<file path="config.mk">
export PLATFORM = ihp-sg13g2
export DESIGN_NAME = fetch_stage
export DESIGN_NICKNAME = d
export VERILOG_FILES = /design/src/rtl/riscv_pkg.sv /design/src/rtl/pc_register.sv /design/src/rtl/fetch_stage.sv
export SDC_FILE = /design/constraint.sdc
export NUM_CORES = 1
export LEC_CHECK = 0
export ABC_AREA = 1
export BUFFER_PORTS_ARGS = -buffer_cell sg13g2_buf_2
export CAP_MARGIN = 5
export CORE_MARGIN = 20
export CORE_UTILIZATION = 53
export DETAILED_ROUTE_END_ITERATION = 7
export PLACE_DENSITY = 0.89
export SKIP_LAST_GASP = 1
export SYNTH_ARGS = -nofsm -noshare
export SYNTH_HDL_FRONTEND = slang
export SYNTH_HIERARCHICAL = 1
export SYNTH_SLANG_ARGS = --single-unit
</file>
<file path="constraint.sdc">
create_clock -name clk_i -period 3.6 [get_ports clk_i]
set_input_delay 0.18 -clock clk_i [delete_from_list [all_inputs] [get_ports clk_i]]
set_output_delay 0.18 -clock clk_i [all_outputs]
set_load 0.05 [all_outputs]
</file>
<file path="src/rtl/riscv_pkg.sv">
// Shared RISC-V core definitions: fetch FSM states, IF/ID payload and the NOP bubble.
package riscv_pkg;

   localparam logic [31:0] NOP_INSTR            = 32'h0000_0013;
   localparam logic [31:0] DEFAULT_RESET_VECTOR = 32'h0000_0000;

   typedef enum logic [1:0] {
      BOOT = 2'd0,
      RUN  = 2'd1,
      HALT = 2'd2
   } fetch_state_e;

   typedef struct packed {
      logic [31:0] pc;
      logic [31:0] pc_plus4;
      logic [31:0] instr;
      logic        valid;
   } if_id_t;

   function automatic if_id_t if_id_bubble();
      if_id_t b;
      b.pc       = 32'h0;
      b.pc_plus4 = 32'h0;
      b.instr    = NOP_INSTR;
      b.valid    = 1'b0;
      return b;
   endfunction

endpackage

</file>
<file path="src/rtl/pc_register.sv">
// Program counter with its next-PC mux (sequential PC+4 or word-aligned redirect).
module pc_register
   import riscv_pkg::*;
#(
   parameter logic [31:0] RESET_VECTOR = DEFAULT_RESET_VECTOR
) (
   input  logic        clk_i,
   input  logic        rst_i,
   input  logic        en_i,
   input  logic        redirect_req_i,
   input  logic [31:0] redirect_target_i,
   output logic [31:0] pc_o,
   output logic [31:0] pc_plus4_o
);

   logic [31:0] pc_q, pc_d;

   assign pc_plus4_o = pc_q + 32'd4;
   assign pc_o       = pc_q;

   always_comb begin
      pc_d = pc_q;
      if (en_i) begin
         // Redirect targets are forced word-aligned; sequential fetch wraps mod 2^32.
         pc_d = redirect_req_i ? (redirect_target_i & 32'hFFFF_FFFC) : pc_plus4_o;
      end
   end

   always_ff @(posedge clk_i or posedge rst_i) begin
      if (rst_i) pc_q <= RESET_VECTOR;
      else       pc_q <= pc_d;
   end

endmodule

</file>
<file path="src/rtl/fetch_stage.sv">
// Instruction fetch stage: BOOT/RUN/HALT control, IF/ID pipeline register and fetch counter.
module fetch_stage
   import riscv_pkg::*;
#(
   parameter logic [31:0] RESET_VECTOR = DEFAULT_RESET_VECTOR
) (
   input  logic        clk_i,
   input  logic        rst_i,
   input  logic        pc_write_en_i,
   input  logic        if_id_write_en_i,
   input  logic        if_id_flush_i,
   input  logic        redirect_req_i,
   input  logic [31:0] redirect_target_i,
   input  logic        halt_detected_i,
   input  logic        resume_i,
   output logic [31:0] imem_addr_o,
   input  logic [31:0] imem_rdata_i,
   output logic [31:0] if_id_pc_o,
   output logic [31:0] if_id_pc_plus4_o,
   output logic [31:0] if_id_instr_o,
   output logic        if_id_valid_o,
   output logic        halted_o,
   output logic [31:0] fetch_count_o
);

   fetch_state_e state_q;
   logic         halted_q;
   if_id_t       if_id_q, if_id_d;
   logic [31:0]  fetch_count_q, fetch_count_d;
   logic [31:0]  pc, pc_plus4;
   logic         pc_en;

   // The PC only advances in RUN; BOOT and HALT freeze it whatever the hazard unit says.
   assign pc_en = (state_q == RUN) && pc_write_en_i;

   pc_register #(.RESET_VECTOR(RESET_VECTOR)) u_pc (
      .clk_i             (clk_i),
      .rst_i             (rst_i),
      .en_i              (pc_en),
      .redirect_req_i    (redirect_req_i),
      .redirect_target_i (redirect_target_i),
      .pc_o              (pc),
      .pc_plus4_o        (pc_plus4)
   );

   assign imem_addr_o = pc;

   always_ff @(posedge clk_i or posedge rst_i) begin
      if (rst_i) begin
         state_q  <= BOOT;
         halted_q <= 1'b0;
      end else begin
         case (state_q)
            BOOT: begin
               state_q  <= RUN;
               halted_q <= 1'b0;
            end
            RUN: begin
               if (halt_detected_i) begin
                  state_q  <= HALT;
                  halted_q <= 1'b1;
               end
            end
            HALT: begin
               // A fresh halt in the same cycle as resume wins.
               if (resume_i && !halt_detected_i) begin
                  state_q  <= RUN;
                  halted_q <= 1'b0;
               end
            end
            default: begin
               state_q  <= BOOT;
               halted_q <= 1'b0;
            end
         endcase
      end
   end

   always_comb begin
      if_id_d       = if_id_q;
      fetch_count_d = fetch_count_q;
      if (state_q != RUN || if_id_flush_i) begin
         if_id_d = if_id_bubble();
      end else if (if_id_write_en_i) begin
         if_id_d.pc       = pc;
         if_id_d.pc_plus4 = pc_plus4;
         if_id_d.instr    = imem_rdata_i;
         if_id_d.valid    = 1'b1;
         fetch_count_d    = fetch_count_q + 32'd1;
      end
   end

   always_ff @(posedge clk_i or posedge rst_i) begin
      if (rst_i) begin
         if_id_q       <= if_id_bubble();
         fetch_count_q <= 32'h0;
      end else begin
         if_id_q       <= if_id_d;
         fetch_count_q <= fetch_count_d;
      end
   end

   assign if_id_pc_o       = if_id_q.pc;
   assign if_id_pc_plus4_o = if_id_q.pc_plus4;
   assign if_id_instr_o    = if_id_q.instr;
   assign if_id_valid_o    = if_id_q.valid;
   assign halted_o         = halted_q;
   assign fetch_count_o    = fetch_count_q;

endmodule

</file>
<file path="ihp-sg13g2_excerpts/config.mk">
# Some lines of ihp-sg13g2/config.mk
# A value set with ?= is a default, which the design's own settings replace.
export DONT_USE_CELLS += \
sg13g2_lgcp_1 \
sg13g2_sighold \
sg13g2_slgcp_1 \
sg13g2_dfrbp_2
export CORE_MARGIN ?= 17.5
export PLACE_DENSITY ?= 0.65
export MIN_ROUTING_LAYER    ?= Metal2
export MAX_ROUTING_LAYER    ?= Metal5
</file>
<file path="ihp-sg13g2_excerpts/tech.lef">
# Some lines of ihp-sg13g2/lef/sg13g2_tech.lef
LAYER Metal2
  TYPE ROUTING ;
  DIRECTION VERTICAL ;
  PITCH 0.48 ;
  WIDTH 0.20 ;
END Metal2
LAYER Metal3
  TYPE ROUTING ;
  DIRECTION HORIZONTAL ;
  PITCH 0.42 ;
  WIDTH 0.20 ;
END Metal3
LAYER Metal4
  TYPE ROUTING ;
  DIRECTION VERTICAL ;
  PITCH 0.48 ;
  WIDTH 0.20 ;
END Metal4
LAYER Metal5
  TYPE ROUTING ;
  DIRECTION HORIZONTAL ;
  PITCH 0.42 ;
  WIDTH 0.20 ;
END Metal5
# Some lines of ihp-sg13g2/lef/sg13g2_stdcell.lef
SITE CoreSite
  CLASS CORE ;
  SIZE 0.48 BY 3.78 ;
END CoreSite
</file>
<file path="ihp-sg13g2_excerpts/setRC.tcl">
# Some lines of ihp-sg13g2/setRC.tcl
# kohm/um and pF/um, for estimates until the routed wires are extracted.
set_layer_rc -layer Metal2 -resistance 2.53519E-03 -capacitance 1.69121E-04
set_layer_rc -layer Metal3 -resistance 1.54329E-03 -capacitance 1.82832E-04
set_layer_rc -layer Metal4 -resistance 6.31424E-04 -capacitance 1.66454E-04
set_layer_rc -layer Metal5 -resistance 6.84051E-04 -capacitance 8.57431E-05
set_wire_rc -signal -resistance 2.07259E-03 -capacitance 1.73072E-04
set_wire_rc -clock -resistance 2.48603E-03 -capacitance 1.44812E-04
</file>
<file path="ihp-sg13g2_excerpts/cells.lib">
/* Excerpt of the cell library that the flow read, with its values unchanged. It holds, for a
   selection of cell families, the type with the most total area after synthesis (run 1). It also
   covers part of the worst setup path after layout (run 1). Delay tables are given for some arcs of
   that path. Everything else is left out. */
/* ihp-sg13g2/lib/sg13g2_stdcell_typ_1p20V_25C.lib */
library (sg13g2_stdcell_typ_1p20V_25C) {
  delay_model : table_lookup;
  capacitive_load_unit (1,pf);
  leakage_power_unit : "1pW";
  time_unit : "1ns";
  voltage_unit : "1V";
  nom_temperature : 25;
  nom_voltage : 1.2;
  operating_conditions (sg13g2_stdcell_typ_1p20V_25C) {
    process : 1;
    temperature : 25;
    voltage : 1.2;
  }
  lu_table_template (TIMING_DELAY_7x7ds1) {
    variable_1 : input_net_transition;
    variable_2 : total_output_net_capacitance;
  }
  cell (sg13g2_dfrbpq_1) {
    area : 48.9888;
    cell_leakage_power : 510.516;
    pin (Q) {
      direction : "output";
      function : "IQ";
    }
    pin (CLK) {
      direction : "input";
      capacitance : 0.00276968;
      rise_capacitance : 0.00296935;
      fall_capacitance : 0.00253673;
    }
    pin (D) {
      direction : "input";
      capacitance : 0.00141962;
      rise_capacitance : 0.00140953;
      fall_capacitance : 0.00142972;
    }
    pin (RESET_B) {
      direction : "input";
      capacitance : 0.00508666;
      rise_capacitance : 0.00509659;
      fall_capacitance : 0.00507838;
    }
    ff (IQ,IQN) {
      clear : "RESET_B'";
      clocked_on : "CLK";
      next_state : "D";
    }
  }
  cell (sg13g2_inv_1) {
    area : 5.4432;
    cell_leakage_power : 63.0032;
    pin (Y) {
      direction : "output";
      function : "!(A)";
    }
    pin (A) {
      direction : "input";
      capacitance : 0.00286745;
      rise_capacitance : 0.0029192;
      fall_capacitance : 0.00281571;
    }
  }
  cell (sg13g2_nand2_1) {
    area : 7.2576;
    cell_leakage_power : 81.2456;
    pin (Y) {
      direction : "output";
      function : "!(A*B)";
    }
    pin (A) {
      direction : "input";
      capacitance : 0.00288593;
      rise_capacitance : 0.00292764;
      fall_capacitance : 0.00284422;
    }
    pin (B) {
      direction : "input";
      capacitance : 0.00297812;
      rise_capacitance : 0.00309603;
      fall_capacitance : 0.0028602;
    }
  }
  cell (sg13g2_nand2_2) {
    area : 10.8864;
    pin (Y) {
      direction : "output";
      function : "!(A*B)";
      timing () {
        related_pin : "B";
        timing_sense : negative_unate;
        timing_type : combinational;
        cell_fall (TIMING_DELAY_7x7ds1) {
          index_1 ("0.0186, 0.0966, 0.174, 0.3294, 0.6408, 1.263, 2.5074");
          index_2 ("0.001, 0.0468, 0.078, 0.1296, 0.216, 0.36, 0.6");
          values ( \
            "0.0335398, 0.133185, 0.199677, 0.309473, 0.493418, 0.799786, 1.31017", \
            "0.0573555, 0.170153, 0.237361, 0.347459, 0.53152, 0.838136, 1.34871", \
            "0.0707263, 0.201703, 0.271956, 0.383336, 0.567648, 0.874229, 1.38559", \
            "0.0874377, 0.253501, 0.332187, 0.450887, 0.638709, 0.946017, 1.45676", \
            "0.109149, 0.33448, 0.431088, 0.567201, 0.771483, 1.08904, 1.60204", \
            "0.141235, 0.454795, 0.580609, 0.752435, 0.993675, 1.34648, 1.8855", \
            "0.190172, 0.620193, 0.797667, 1.02807, 1.33693, 1.76615, 2.37824" \
          );
        }
      }
    }
    pin (A) {
      direction : "input";
      capacitance : 0.00559162;
      rise_capacitance : 0.00568422;
      fall_capacitance : 0.00549903;
    }
    pin (B) {
      direction : "input";
      capacitance : 0.00571313;
      rise_capacitance : 0.00595231;
      fall_capacitance : 0.00547395;
    }
  }
  cell (sg13g2_nor3_2) {
    area : 16.3296;
    pin (Y) {
      direction : "output";
      function : "!(A+B+C)";
      timing () {
        related_pin : "C";
        timing_sense : negative_unate;
        timing_type : combinational;
        cell_rise (TIMING_DELAY_7x7ds1) {
          index_1 ("0.0186, 0.0966, 0.174, 0.3294, 0.6408, 1.263, 2.5074");
          index_2 ("0.001, 0.0468, 0.078, 0.1296, 0.216, 0.36, 0.6");
          values ( \
            "0.0462979, 0.253526, 0.390759, 0.617562, 0.997037, 1.62928, 2.68308", \
            "0.0695274, 0.282839, 0.420789, 0.648393, 1.02916, 1.66096, 2.71514", \
            "0.0837911, 0.313448, 0.451341, 0.678827, 1.05892, 1.69223, 2.74592", \
            "0.103388, 0.372808, 0.514885, 0.74282, 1.1224, 1.75539, 2.80949", \
            "0.131708, 0.469908, 0.631673, 0.872589, 1.25616, 1.88833, 2.94145", \
            "0.171893, 0.606864, 0.806901, 1.08925, 1.50625, 2.1514, 3.20189", \
            "0.229713, 0.794729, 1.05377, 1.40776, 1.91268, 2.63493, 3.73142" \
          );
        }
      }
    }
    pin (A) {
      direction : "input";
      capacitance : 0.00575969;
      rise_capacitance : 0.00569391;
      fall_capacitance : 0.00582547;
    }
    pin (B) {
      direction : "input";
      capacitance : 0.0057518;
      rise_capacitance : 0.00575015;
      fall_capacitance : 0.00575344;
    }
    pin (C) {
      direction : "input";
      capacitance : 0.00557185;
      rise_capacitance : 0.00574315;
      fall_capacitance : 0.00540054;
    }
  }
  cell (sg13g2_o21ai_1) {
    area : 9.072;
    cell_leakage_power : 126.64;
    pin (Y) {
      direction : "output";
      function : "!((A1+A2)*B1)";
    }
    pin (A1) {
      direction : "input";
      capacitance : 0.00337155;
      rise_capacitance : 0.00346418;
      fall_capacitance : 0.00327892;
    }
    pin (A2) {
      direction : "input";
      capacitance : 0.0033406;
      rise_capacitance : 0.00352754;
      fall_capacitance : 0.00315366;
    }
    pin (B1) {
      direction : "input";
      capacitance : 0.00320963;
      rise_capacitance : 0.00329962;
      fall_capacitance : 0.00311964;
    }
  }
  cell (sg13g2_xnor2_1) {
    area : 14.5152;
    cell_leakage_power : 194.767;
    pin (Y) {
      direction : "output";
      function : "!(A^B)";
    }
    pin (A) {
      direction : "input";
      capacitance : 0.00562179;
      rise_capacitance : 0.00565498;
      fall_capacitance : 0.0055886;
    }
    pin (B) {
      direction : "input";
      capacitance : 0.00508831;
      rise_capacitance : 0.00510961;
      fall_capacitance : 0.00506701;
    }
  }
}
</file>
=== The excerpt's cells in the synthesized netlist (run 1) ===
{| class="wikitable"
|+ Cells by type
! cell type !! count !! area (um^2)
|-
| dfrbpq_1 || 161 || 7887.2
|-
| o21ai_1 || 149 || 1351.7
|-
| nand2_1 || 137 || 994.3
|-
| inv_1 || 165 || 898.1
|-
| xnor2_1 || 28 || 406.4
|-
| nor3_2 || 6 || 98.0
|-
| nand2_2 || 2 || 21.8
|-
| types not in the excerpt (17) || 175 || 1543.8
|-
| total || 823 || 13201.3
|}

=== Slew, load and delay along the final worst setup path (run 1) ===
Extracted parasitics: loads include the wires, and delays are computed at the effective capacitance, not at the whole load.

* Path type: register to register
* Clock arrival at the launching flip-flop: 0.3676 ns

{| class="wikitable"
|+ Arcs
! cell type !! pins !! edge in and out !! input wire delay (ns) !! input slew (ns) !! load (pF) !! cell delay (ns)
|-
| dfrbpq_1 || CLK->Q || rise->rise || 0.0000 || 0.0244 || 0.0323 || 0.2488
|-
| nand2_2 || B->Y || rise->fall || 0.0003 || 0.1362 || 0.0197 || 0.1140
|-
| nor3_2 || C->Y || fall->rise || 0.0003 || 0.0809 || 0.0189 || 0.1478
|-
| nand4_1 || A->Y || rise->fall || 0.0001 || 0.1536 || 0.0226 || 0.2871
|-
| nor3_2 || C->Y || fall->rise || 0.0004 || 0.2814 || 0.0246 || 0.2299
|-
| nand4_1 || A->Y || rise->fall || 0.0003 || 0.2138 || 0.0184 || 0.2717
|-
| nor3_2 || C->Y || fall->rise || 0.0003 || 0.2503 || 0.0219 || 0.2068
|-
| nand4_1 || A->Y || rise->fall || 0.0002 || 0.1926 || 0.0208 || 0.2855
|-
| nor3_2 || C->Y || fall->rise || 0.0004 || 0.2701 || 0.0331 || 0.2738
|-
| nand4_1 || A->Y || rise->fall || 0.0003 || 0.2637 || 0.0192 || 0.2960
|-
| nor3_2 || C->Y || fall->rise || 0.0002 || 0.2680 || 0.0318 || 0.2660
|-
| nand3_1 || A->Y || rise->fall || 0.0007 || 0.2558 || 0.0093 || 0.1662
|-
| nand2_1 || B->Y || fall->rise || 0.0001 || 0.1318 || 0.0043 || 0.0718
|-
| nand2_1 || B->Y || rise->fall || 0.0000 || 0.0514 || 0.0037 || 0.0571
|-
| o21ai_1 || B1->Y || fall->rise || 0.0000 || 0.0462 || 0.0016 || 0.0368
|}

* Arrival: 3.3305 ns
* Data required time: 3.8431 ns
* Path slack: 0.5126 ns

==> impl_results.md, run 1 <==
* CP startpoint kind: flip-flop
* Via Count at 6840
* Slowest cell on crit path: nand4_1
* Clock tree buffer depth at 3
* Syn avg cell area at 16.0 um^2
* Cell Count, Final, Fillers Out at between 1000 and 1500
* Reg clk slew, reported paths at about 0.020 ns
* Global-route wire length before repair at around 51 mm
* GRT Overall Usage at roughly 11%
* Final setup fails at 0
* Grt total ovfl at 0
* Clock sink total at 161
* Count of pins over their slew limit at 0
* Routed wire length per instance at 29.4 um
* H-tree depth at 5
* Synth top area share at roughly three fifths
* Initial antenna violation count at 0
* Syn Inst Count at between 800 and 900
* Cell area after synthesis at ~13000 um^2
* CTS tree: done
* Clock latency on the worst-skew pair at between 0.3 and 0.4 ns
* Hold WS at slightly below 0.03 ns
* Tap cells at 0
* Via density at between 5 and 6
* Max-fanout violation count at 1
* FF+latch count, synth at approximately 160
* DRT Pass-1 Iters at 5
* Crit path arrival time at between 3 and 4 ns
* Unique masters post-synth at 24
* Unrepaired setup endpoints after global routing: no
* CORE AREA at 24400 um^2
* Die Wd at approximately 200 um
* Largest cells by area after synthesis: dfrbpq_1, o21ai_1, nand2_1
* Leak at ~600 nW
* Total CTS buffers at 49
* Largest net degree at the start of global routing at 17
* Worst-path cell chain: nand2_2, nor3_2, nand4_1, nor3_2, nand4_1, nor3_2, nand4_1, nor3_2, nand4_1, nor3_2, nand3_1, nand2_1, nand2_1, o21ai_1
* Status: finished, violations left
* Die Y at a little under 200 um
* Kind of end point of the critical path: flip-flop
* Root Driver: buf_8
* Seq/Total Area, Yosys at 59.7%
* Failing checks: max-fanout violations
* Vias in the first global route at just under 7000
* Period utilisation layout at between 80 and 90%
* Crit path max fanout at 6
* Worst vdd ir at around 13 mV
* Slew @ Worst Pin at ~0.37 ns
* Synth area leader: dfrbpq_1
* Fmax at about 320 MHz
* DRC at 0
* Fin crit period at between 3 and 4 ns
* CP max stage delay at about 0.3 ns
* Power per cell area at about 370 nW/um^2
* Synth warnings at 4
* TNS Setup at 0 ns
* WP data required at between 3 and 4 ns
* Placer congestion estimate at 0.581
* Die footprint at 39100 um^2
* Multi-input gate area at roughly 4100 um^2
* HP Class: in -> reg
* Final ANT Viol Nets at 0
* CP most frequent cell: nor3_2
* # port buffers at 229
* Storage cell area at 7890 um^2
* Maxcap violations at 0
* Ant. Diodes at 0
* DR iter-0 viols at around 460
* Post-CTS Setup Repair Bufs at 0
* Share of cells above drive strength 1 at about a quarter
* Clock Skew at 0.00492 ns
* Rows at 41
* # IOs at ~230
* Slew headroom at a little under nine tenths
* Setup CP Type: reg -> reg
* Dpl cells at roughly 1100
* Fillcell total at 991
* Post-layout net count at 1241
* HPWL Detailed at between 20 and 25 mm
* Final Hold Vio Count at 0
* Initial Util at 54.1%
* Post-Route WL at ~34 mm
* Area Growth Syn to Fin at 32.8%
-- cells in the final DEF, fill, tap and decap left out --
master         synthesis  layout
a21o_1                 1       1
a21oi_1               35      35
a22oi_1                6       6
and2_1                 1       1
buf_1                 36      71
buf_16                 0      16
buf_2                  1     229
buf_4                  1       1
buf_8                  0      33
dfrbpq_1             161     161
dlygate4sd3_1          0      29
inv_1                165     166
inv_2                  3       3
nand2_1              137     137
nand2_2                2       2
nand2b_1               6       6
nand3_1               19      19
nand4_1                5       5
nor2_1                29      29
nor2_2                 2       2
nor2b_1               15      15
nor3_1                 5       5
nor3_2                 6       6
o21ai_1              149     149
tielo                  1       4
xnor2_1               28      28
xor2_1                 9       9
-- layer usage --
metal / routed length [um] / share of wire, % / global-route usage [%]
Metal5: 0 / 0 / 0
Metal3: 14800 / 43 / 17.2
Metal2: 17900 / 52 / 29.6
Metal4: 1550 / 4.5 / 0.536
-- worst paths after layout --
check,from,slack (ns),cells after the start,to
min in group asynchronous,rst_i,0.17,2,u_pc/pc_o[16]
hold reg to reg,fetch_count_o[31],0.28,1,fetch_count_o[31]
setup reg to reg,u_pc/pc_o[2],0.51,14,if_id_pc_plus4_o[31]
hold / removal,halt_detected_i,0.03,3,state_q[1]
max in group asynchronous,rst_i,2.54,6,if_id_instr_o[3]
setup / recovery,u_pc/pc_o[2],0.51,14,if_id_pc_plus4_o[31]
-- state kept, by name, summed over array words and instances, names as in the netlist --
register / flops
fetch_count_o: 32
if_id_instr_o: 32
if_id_pc_o: 32
if_id_pc_plus4_o: 32
if_id_valid_o: 1
state_q: 2
u_pc/pc_o: 30
-- metrics by stage --
| step | area [um^2] | setup WS (ns) | util [%] | total power [W] |
|---|---|---|---|---|
| detailed placement | 15500 | 0.600 | 63.7 | 0.00457 |
| CTS | 17500 | 0.527 | 71.8 | 0.00649 |
| finish | 17500 | 0.513 | 71.8 | 0.00652 |
| global placement | 15500 | 0.770 | 63.7 | 0.00453 |
| floorplan | 13200 | 0.973 | - | 0.00407 |
| global route | 17500 | 0.225 | 71.8 | 0.00673 |
-- report_power, final --
group | total [W] | internal, W | switching (W)
sequential | 0.00309 | 0.00288 | 0.000214
combinational | 0.00151 | 0.000419 | 0.00110
clock | 0.00191 | 0.00132 | 0.000590
total | 0.00652 | 0.00462 | 0.00190
-- critical path: cells and delay by family (launching register included) --
kind               cells  cell delay [ns]
DFF                    1             0.25
AOI/OAI and AO/OA      1             0.04
and+or+nand+nor       13             2.69
-- area by class of cell --
type	instances	share of cell area, %
multi-input combinational	455	23.4
timing repair buffer	330	17.6
tie	4	0.166
clock buffer	49	8.58
inverter	168	5.25
clock inverter	1	0.0311
sequential	161	45.0
-- timing repair --
item	CTS	global route
hold endpoints to repair	28	1
hold buffers	28	1
resized for setup	0	0
-- cells in the mapped netlist --
library cell	n
a22oi_1	6
inv_1	165
buf_1	36
a21oi_1	35
tielo	1
nor2b_1	15
o21ai_1	149
nand4_1	5
nor2_2	2
inv_2	3
nor2_1	29
nor3_1	5
buf_4	1
nor3_2	6
buf_2	1
dfrbpq_1	161
xor2_1	9
nand2_1	137
and2_1	1
nand3_1	19
nand2_2	2
nand2b_1	6
a21o_1	1
xnor2_1	28
-- cell families (layout without fill, tap and decap cells) --
group                  after synthesis  in the layout  synth area share, %
flip-flops                         161            161                 59.7
XOR/XNOR                            37             37                 4.07
other                                1              4               0.0550
buffers and inverters              206            548                 9.13
AND/OR/NAND/NOR                    227            227                 13.8
AO/OA/AOI/OAI                      191            191                 13.2
No activity file was read; power rests on OpenSTA's default activity.
==> run 2: changes to the inputs <==
CAP_MARGIN = 20   (was 5)
CORE_ASPECT_RATIO = 0.9   (was not set)
==> impl_results.md, run 2 (synthesis gave the netlist of run 1 again) <==
* Routed wire length per instance at 28.1 um (was 29.4 um)
* Clock tree buffer depth at 3 (unchanged)
* Total CTS buffers at 49 (unchanged)
* Worst setup endpoint: u_pc/pc_o[29] (was if_id_pc_plus4_o[31])
* Leak at 542 nW (was 587 nW)
* Clock latency on the worst-skew pair at 0.37 ns (about the same)
* Worst vdd ir at 11.8 mV (was 13.3 mV)
* Initial Util at 55.3% (was 54.1%)
* Grt total ovfl at 0 (unchanged)
* Period utilisation layout at 93.1% (was 85.8%)
* Cell Count, Final, Fillers Out at 1164 (was 1168)
* Largest net degree at the start of global routing at 17 (unchanged)
* Placer congestion estimate at 0.549 (was 0.581)
* Slew headroom at 86.4% (was 85.2%)
* Post-layout net count at 1237 (was 1241)
* Max-fanout violation count at 1 (unchanged)
* Most frequent cells in the layout: buf_2, inv_1, dfrbpq_1, o21ai_1, nand2_1 (unchanged)
* Via Count at 6764 (was 6840)
* Die footprint at 39200 um^2 (was 39100 um^2)
* R2R cell count at 13 (was 14)
* Root Driver: buf_8 (unchanged)
* R2r startpoint: u_pc/pc_o[2] (unchanged)
* HP Class: in -> reg (unchanged)
* Maxcap violations at 0 (unchanged)
* Crit path arrival time at 3.59 ns (was 3.33 ns)
* Die Y at 190 um (was 198 um)
* Slew @ Worst Pin at 0.340 ns (was 0.371 ns)
* Commonest non-fill, non-tap cell in the layout: buf_2 (unchanged)
* DRC at 0 (unchanged)
* DRT Pass-1 Iters at 5 (unchanged)
* Global-route wire length before repair at 48.4 mm (was 50.5 mm)
* Die Wd at 206 um (was 198 um)
* Share of cells above drive strength 1 at 25.0% (unchanged)
* Final Hold Vio Count at 0 (unchanged)
* Status: finished, violations left (unchanged)
* Fin crit period at 3.35 ns (was 3.09 ns)
* # hold bufs at CTS at 27 (was 28)
* Reg clk slew, reported paths at 0.02 ns (about the same)
* Worst Setup Slack post-DPL at 0.473 ns (was 0.600 ns)
* CTS tree: done (unchanged)
* Via density at 5.81 (was 5.86)
* CP startpoint kind: flip-flop (unchanged)
* Post-Route WL at 32.7 mm (was 34.3 mm)
* TNS Setup at 0 ns (unchanged)
* # port buffers at 229 (unchanged)
* H-tree depth at 5 (unchanged)
* Worst setup margin at 0.250 ns (was 0.513 ns)
* Vias in the first global route at 6716 (was 6834)
* Clock sink total at 161 (unchanged)
* Area Growth Syn to Fin at 32.4% (was 32.8%)
* Reg2Reg Setup Slack at 0.25 ns (was 0.51 ns)
* Clock Skew at 0.00915 ns (was 0.00492 ns)
* Setup CP Type: reg -> reg (unchanged)
* Final setup fails at 0 (unchanged)
* DR iter-0 viols at 500 (was 459)
* Crit Reg-Reg Endpoint: u_pc/pc_o[29] (was if_id_pc_plus4_o[31])
* GRT Overall Usage at 10.9% (was 11.5%)
* Critical path startpoint: u_pc/pc_o[2] (unchanged)
* Fmax at 299 MHz (was 324 MHz)
* Count of pins over their slew limit at 0 (unchanged)
* Initial antenna violation count at 0 (unchanged)
* CTS resizes at 0 (unchanged)
* HPWL Detailed at 23.5 mm (was 24.0 mm)
* Power per cell area at 372 nW/um^2 (about the same)
* Fillcell total at 1026 (was 991)
* # IOs at 234 (unchanged)
* Dpl cells at 1086 (was 1089)
* Ant. Diodes at 0 (unchanged)
* Post-CTS Setup Repair Bufs at 0 (unchanged)
* Crit path max fanout at 6 (unchanged)
* Kind of end point of the critical path: flip-flop (unchanged)
* Failing checks: max-fanout violations (unchanged)
* Worst hold start: resume_i (was halt_detected_i)
* Tap cells at 0 (unchanged)
* Unrepaired setup endpoints after global routing: no (unchanged)
* Final ANT Viol Nets at 0 (unchanged)
* WP data required at 3.84 ns (about the same)
* Rows at 38 (was 41)
* CORE AREA at 23900 um^2 (was 24400 um^2)
## run 2: critical path: stages (launching register included)
cell      delay (ns)
dfrbpq_1        0.24
nand2_2         0.12
nor3_2          0.17
nand4_1         0.31
nor3_2          0.25
nand4_1         0.33
nor3_2          0.23
nand4_1         0.34
nor3_2          0.27
nand4_1         0.37
nor3_2          0.26
xor2_1          0.18
nor2_1          0.05
o21ai_1         0.09
## run 2: how the worst min path moves through the flow
stage	slack (ns)	end	cells after the start
after floorplan	0.28	if_id_instr_o[10]	2
after global placement	0.27	fetch_count_o[31]	1
after detailed placement	0.28	fetch_count_o[31]	1
after CTS	0.0007	if_id_instr_o[25]	3
after global routing	0.02	if_id_instr_o[25]	3
final	0.04	state_q[0]	3
## run 2: where the power goes
group	internal, W	switching [W]
clock network	0.00132	0.000589
logic	0.000415	0.00109
registers	0.00288	0.000212
total	0.00461	0.00189
## run 2: cell type report
cell class | instances | area [um^2] | share of cell area [%]
flip-flops and latches | 161 | 7890 | 45.1
multi-input cells | 455 | 4100 | 23.5
repair buffers | 326 | 3040 | 17.4
clock buffers | 49 | 1500 | 8.60
inverters | 168 | 920 | 5.26
tie cells | 4 | 29.0 | 0.166
clock inverters | 1 | 5.44 | 0.0311
## run 2: metal layers
layer	routed length, um	vias to the layer above	global-route usage, %
Metal5	0	-	0
Metal4	1150	0	0.408
Metal3	13600	198	16.0
Metal2	17900	3190	28.7
Metal1	-	3376	-
## run 2: stage by stage
stage	power (W)	instance area [um^2]	hold slack, ns	utilization (%)
after floorplan	0.00407	13200	0.279	-
after global placement	0.00452	15500	0.270	65.0
after detailed placement	0.00456	15500	0.277	65.0
after CTS	0.00649	17500	0.000722	73.2
after global routing	0.00672	17500	0.0229	73.3
final	0.00650	17500	0.0387	73.3
==> run 3: changes to the inputs <==
MAX_ROUTING_LAYER = Metal4   (was not set)
==> impl_results.md, run 3 (synthesis gave the netlist of run 1 again) <==
* Rows at 38 (unchanged)
* HP Class: in -> reg (unchanged)
* Share of cells above drive strength 1 at 25.0% (unchanged)
* Placed Area at 15500 um^2 (unchanged)
* Routed wire length per instance at 28.1 um (about the same)
* Metal2 Routed Length at 17.7 mm (was 17.9 mm)
* Die Y at 190 um (unchanged)
* Switching power at 0.00188 W (was 0.00189 W)
* DR WL Metal3 at 13.7 mm (was 13.6 mm)
* Worst-path cell chain: nand2_2, nor3_2, nand4_1, nor3_2, nand4_1, nor3_2, nand4_1, nor3_2, nand4_1, nor3_2, xor2_1, nor2_1, o21ai_1 (unchanged)
* Power per cell area at 372 nW/um^2 (about the same)
* WP data required at 3.84 ns (about the same)
* Worst setup margin at 0.328 ns (was 0.250 ns)
* Slowest cell on crit path: nand4_1 (unchanged)
* Slew @ Worst Pin at 0.313 ns (was 0.340 ns)
* Fin crit period at 3.27 ns (was 3.35 ns)
* Most frequent cells in the layout: buf_2, inv_1, dfrbpq_1, o21ai_1, nand2_1 (unchanged)
* Commonest non-fill, non-tap cell in the layout: buf_2 (unchanged)
* Setup CP Type: reg -> reg (unchanged)
* CP most frequent cell: nor3_2 (unchanged)
* Area Growth Syn to Fin at 32.4% (unchanged)
* Total CTS buffers at 49 (unchanged)
* Final setup fails at 0 (unchanged)
* Period utilisation layout at 90.9% (was 93.1%)
* Pint at 0.00461 W (about the same)
* Crit path max fanout at 6 (unchanged)
* HPWL Detailed at 23.5 mm (unchanged)
* Final Instance Area at 17500 um^2 (unchanged)
* Final Hold Vio Count at 0 (unchanged)
* Placer congestion estimate at 0.684 (was 0.549)
* # port buffers at 229 (unchanged)
* Maxcap violations at 0 (unchanged)
* Leak at 542 nW (unchanged)
* Reg clk slew, reported paths at 0.02 ns (about the same)
* DR iter-0 viols at 467 (was 500)
* CP startpoint kind: flip-flop (unchanged)
* Clock tree buffer depth at 3 (unchanged)
* Clock sink total at 161 (unchanged)
* Metal4 wire length at 1.33 mm (was 1.15 mm)
* Cell Count, Final, Fillers Out at 1164 (unchanged)
* Multi-input gate area at 4100 um^2 (unchanged)
* Dpl cells at 1086 (unchanged)
* Clock Skew at 0.00878 ns (was 0.00915 ns)
* Post-layout net count at 1237 (unchanged)
* GRT Overall Usage at 15.1% (was 10.9%)
* Via density at 5.83 (was 5.81)
* Kind of end point of the critical path: flip-flop (unchanged)
* Failing checks: max-fanout violations (unchanged)
* Die footprint at 39200 um^2 (unchanged)
* Status: finished, violations left (unchanged)
* DRT Pass-1 Iters at 6 (was 5)
* Worst hold start: resume_i (unchanged)
* # IOs at 234 (unchanged)
* Slew headroom at 87.5% (was 86.4%)
* Tap cells at 0 (unchanged)
* CTS tree: done (unchanged)
* Final ANT Viol Nets at 0 (unchanged)
* Clock latency on the worst-skew pair at 0.37 ns (about the same)
* Ant. Diodes at 0 (unchanged)
* Largest net degree at the start of global routing at 17 (unchanged)
* Via Count at 6788 (was 6764)
* CP bufs+invs at 0 (unchanged)
* Clk pwr share at 29.3% (about the same)
* Worst vdd ir at 11.7 mV (was 11.8 mV)
* H-tree depth at 5 (unchanged)
* TNS Setup at 0 ns (unchanged)
* Initial Util at 55.3% (unchanged)
* R2r startpoint: u_pc/pc_o[2] (unchanged)
* Crit path arrival time at 3.51 ns (was 3.59 ns)
* Unrepaired setup endpoints after global routing: no (unchanged)
* Max-fanout violation count at 1 (unchanged)
* DRC at 0 (unchanged)
* Count of pins over their slew limit at 0 (unchanged)
* CORE AREA at 23900 um^2 (unchanged)
* Worst Setup Slack post-DPL at 0.473 ns (unchanged)
* Global-route wire length before repair at 48.5 mm (was 48.4 mm)
* Top routing layer in use: Metal4 (unchanged)
* Fmax at 306 MHz (was 299 MHz)
* Fraction of power spent switching nets at 29.0% (about the same)
* Die Wd at 206 um (unchanged)
* # hold bufs at CTS at 27 (unchanged)
* Root Driver: buf_8 (unchanged)
* Vias in the first global route at 6755 (was 6716)
* Crit path max-delay family: simple AND/OR/NAND/NOR gates (unchanged)
* Grt total ovfl at 0 (unchanged)
* CP max stage delay at 0.34 ns (was 0.37 ns)
* Initial antenna violation count at 0 (unchanged)
* Hold WS at 0.0386 ns (was 0.0387 ns)
* Critical path startpoint: u_pc/pc_o[2] (unchanged)
* Post-CTS Setup Repair Bufs at 0 (unchanged)
* Storage cell area at 7890 um^2 (unchanged)
* Reg power frac at 47.6% (about the same)
* Fillcell total at 1026 (unchanged)
* CTS resizes at 0 (unchanged)
* Combinational Power Share at 23.1% (about the same)
* Post-Route WL at 32.7 mm (about the same)
run 3: cell counts in the layout (fill, tap and decap cells not counted):
No cell type changed its count.
run 3: layer usage:
| metal | track usage (%) | vias up |
|---|---|---|
| Metal5 | - | - |
| Metal1 | - | 3378 |
| Metal2 | 28.7 | 3198 |
| Metal4 | 0.442 | 0 |
| Metal3 | 15.9 | 212 |
run 3: power groups by stage:
stage	logic, W	clock network [W]	registers, W
2_1_floorplan	0.000489	0	0.00358
3_3_place_gp	0.00143	0	0.00309
3_5_place_dp	0.00146	0	0.00310
4_1_cts	0.00149	0.00191	0.00309
5_1_grt	0.00161	0.00200	0.00312
6_report	0.00150	0.00191	0.00309
run 3: layout make-up:
type / instances / area share [%]
Sequential cell: 161 / 45.1
Multi-Input combinational cell: 455 / 23.5
Timing Repair Buffer: 326 / 17.4
Clock buffer: 49 / 8.60
Inverter: 168 / 5.26
Tie cell: 4 / 0.166
Clock inverter: 1 / 0.0311
run 3: stage by stage:
stage / total power, W / util (%)
final: 0.00650 / 73.3
after global routing: 0.00672 / 73.3
after CTS: 0.00649 / 73.2
after detailed placement: 0.00456 / 65.0
after global placement: 0.00452 / 65.0
after floorplan: 0.00407 / -
run 3: final timing paths:
path,cells past startpoint,end,slack (ns)
worst min-delay path,3,state_q[0],0.04
min in group asynchronous,2,if_id_pc_o[11],0.05
max in group asynchronous,7,fetch_count_o[22],2.38
worst max register to register,13,u_pc/pc_o[29],0.33
worst min register to register,1,fetch_count_o[31],0.28
worst max-delay path,13,u_pc/pc_o[29],0.33
run 3: worst min-delay path, cell delays in order:
cell	delay, ns
buf_2	0.06
a21oi_1	0.09
nor2_1	0.04
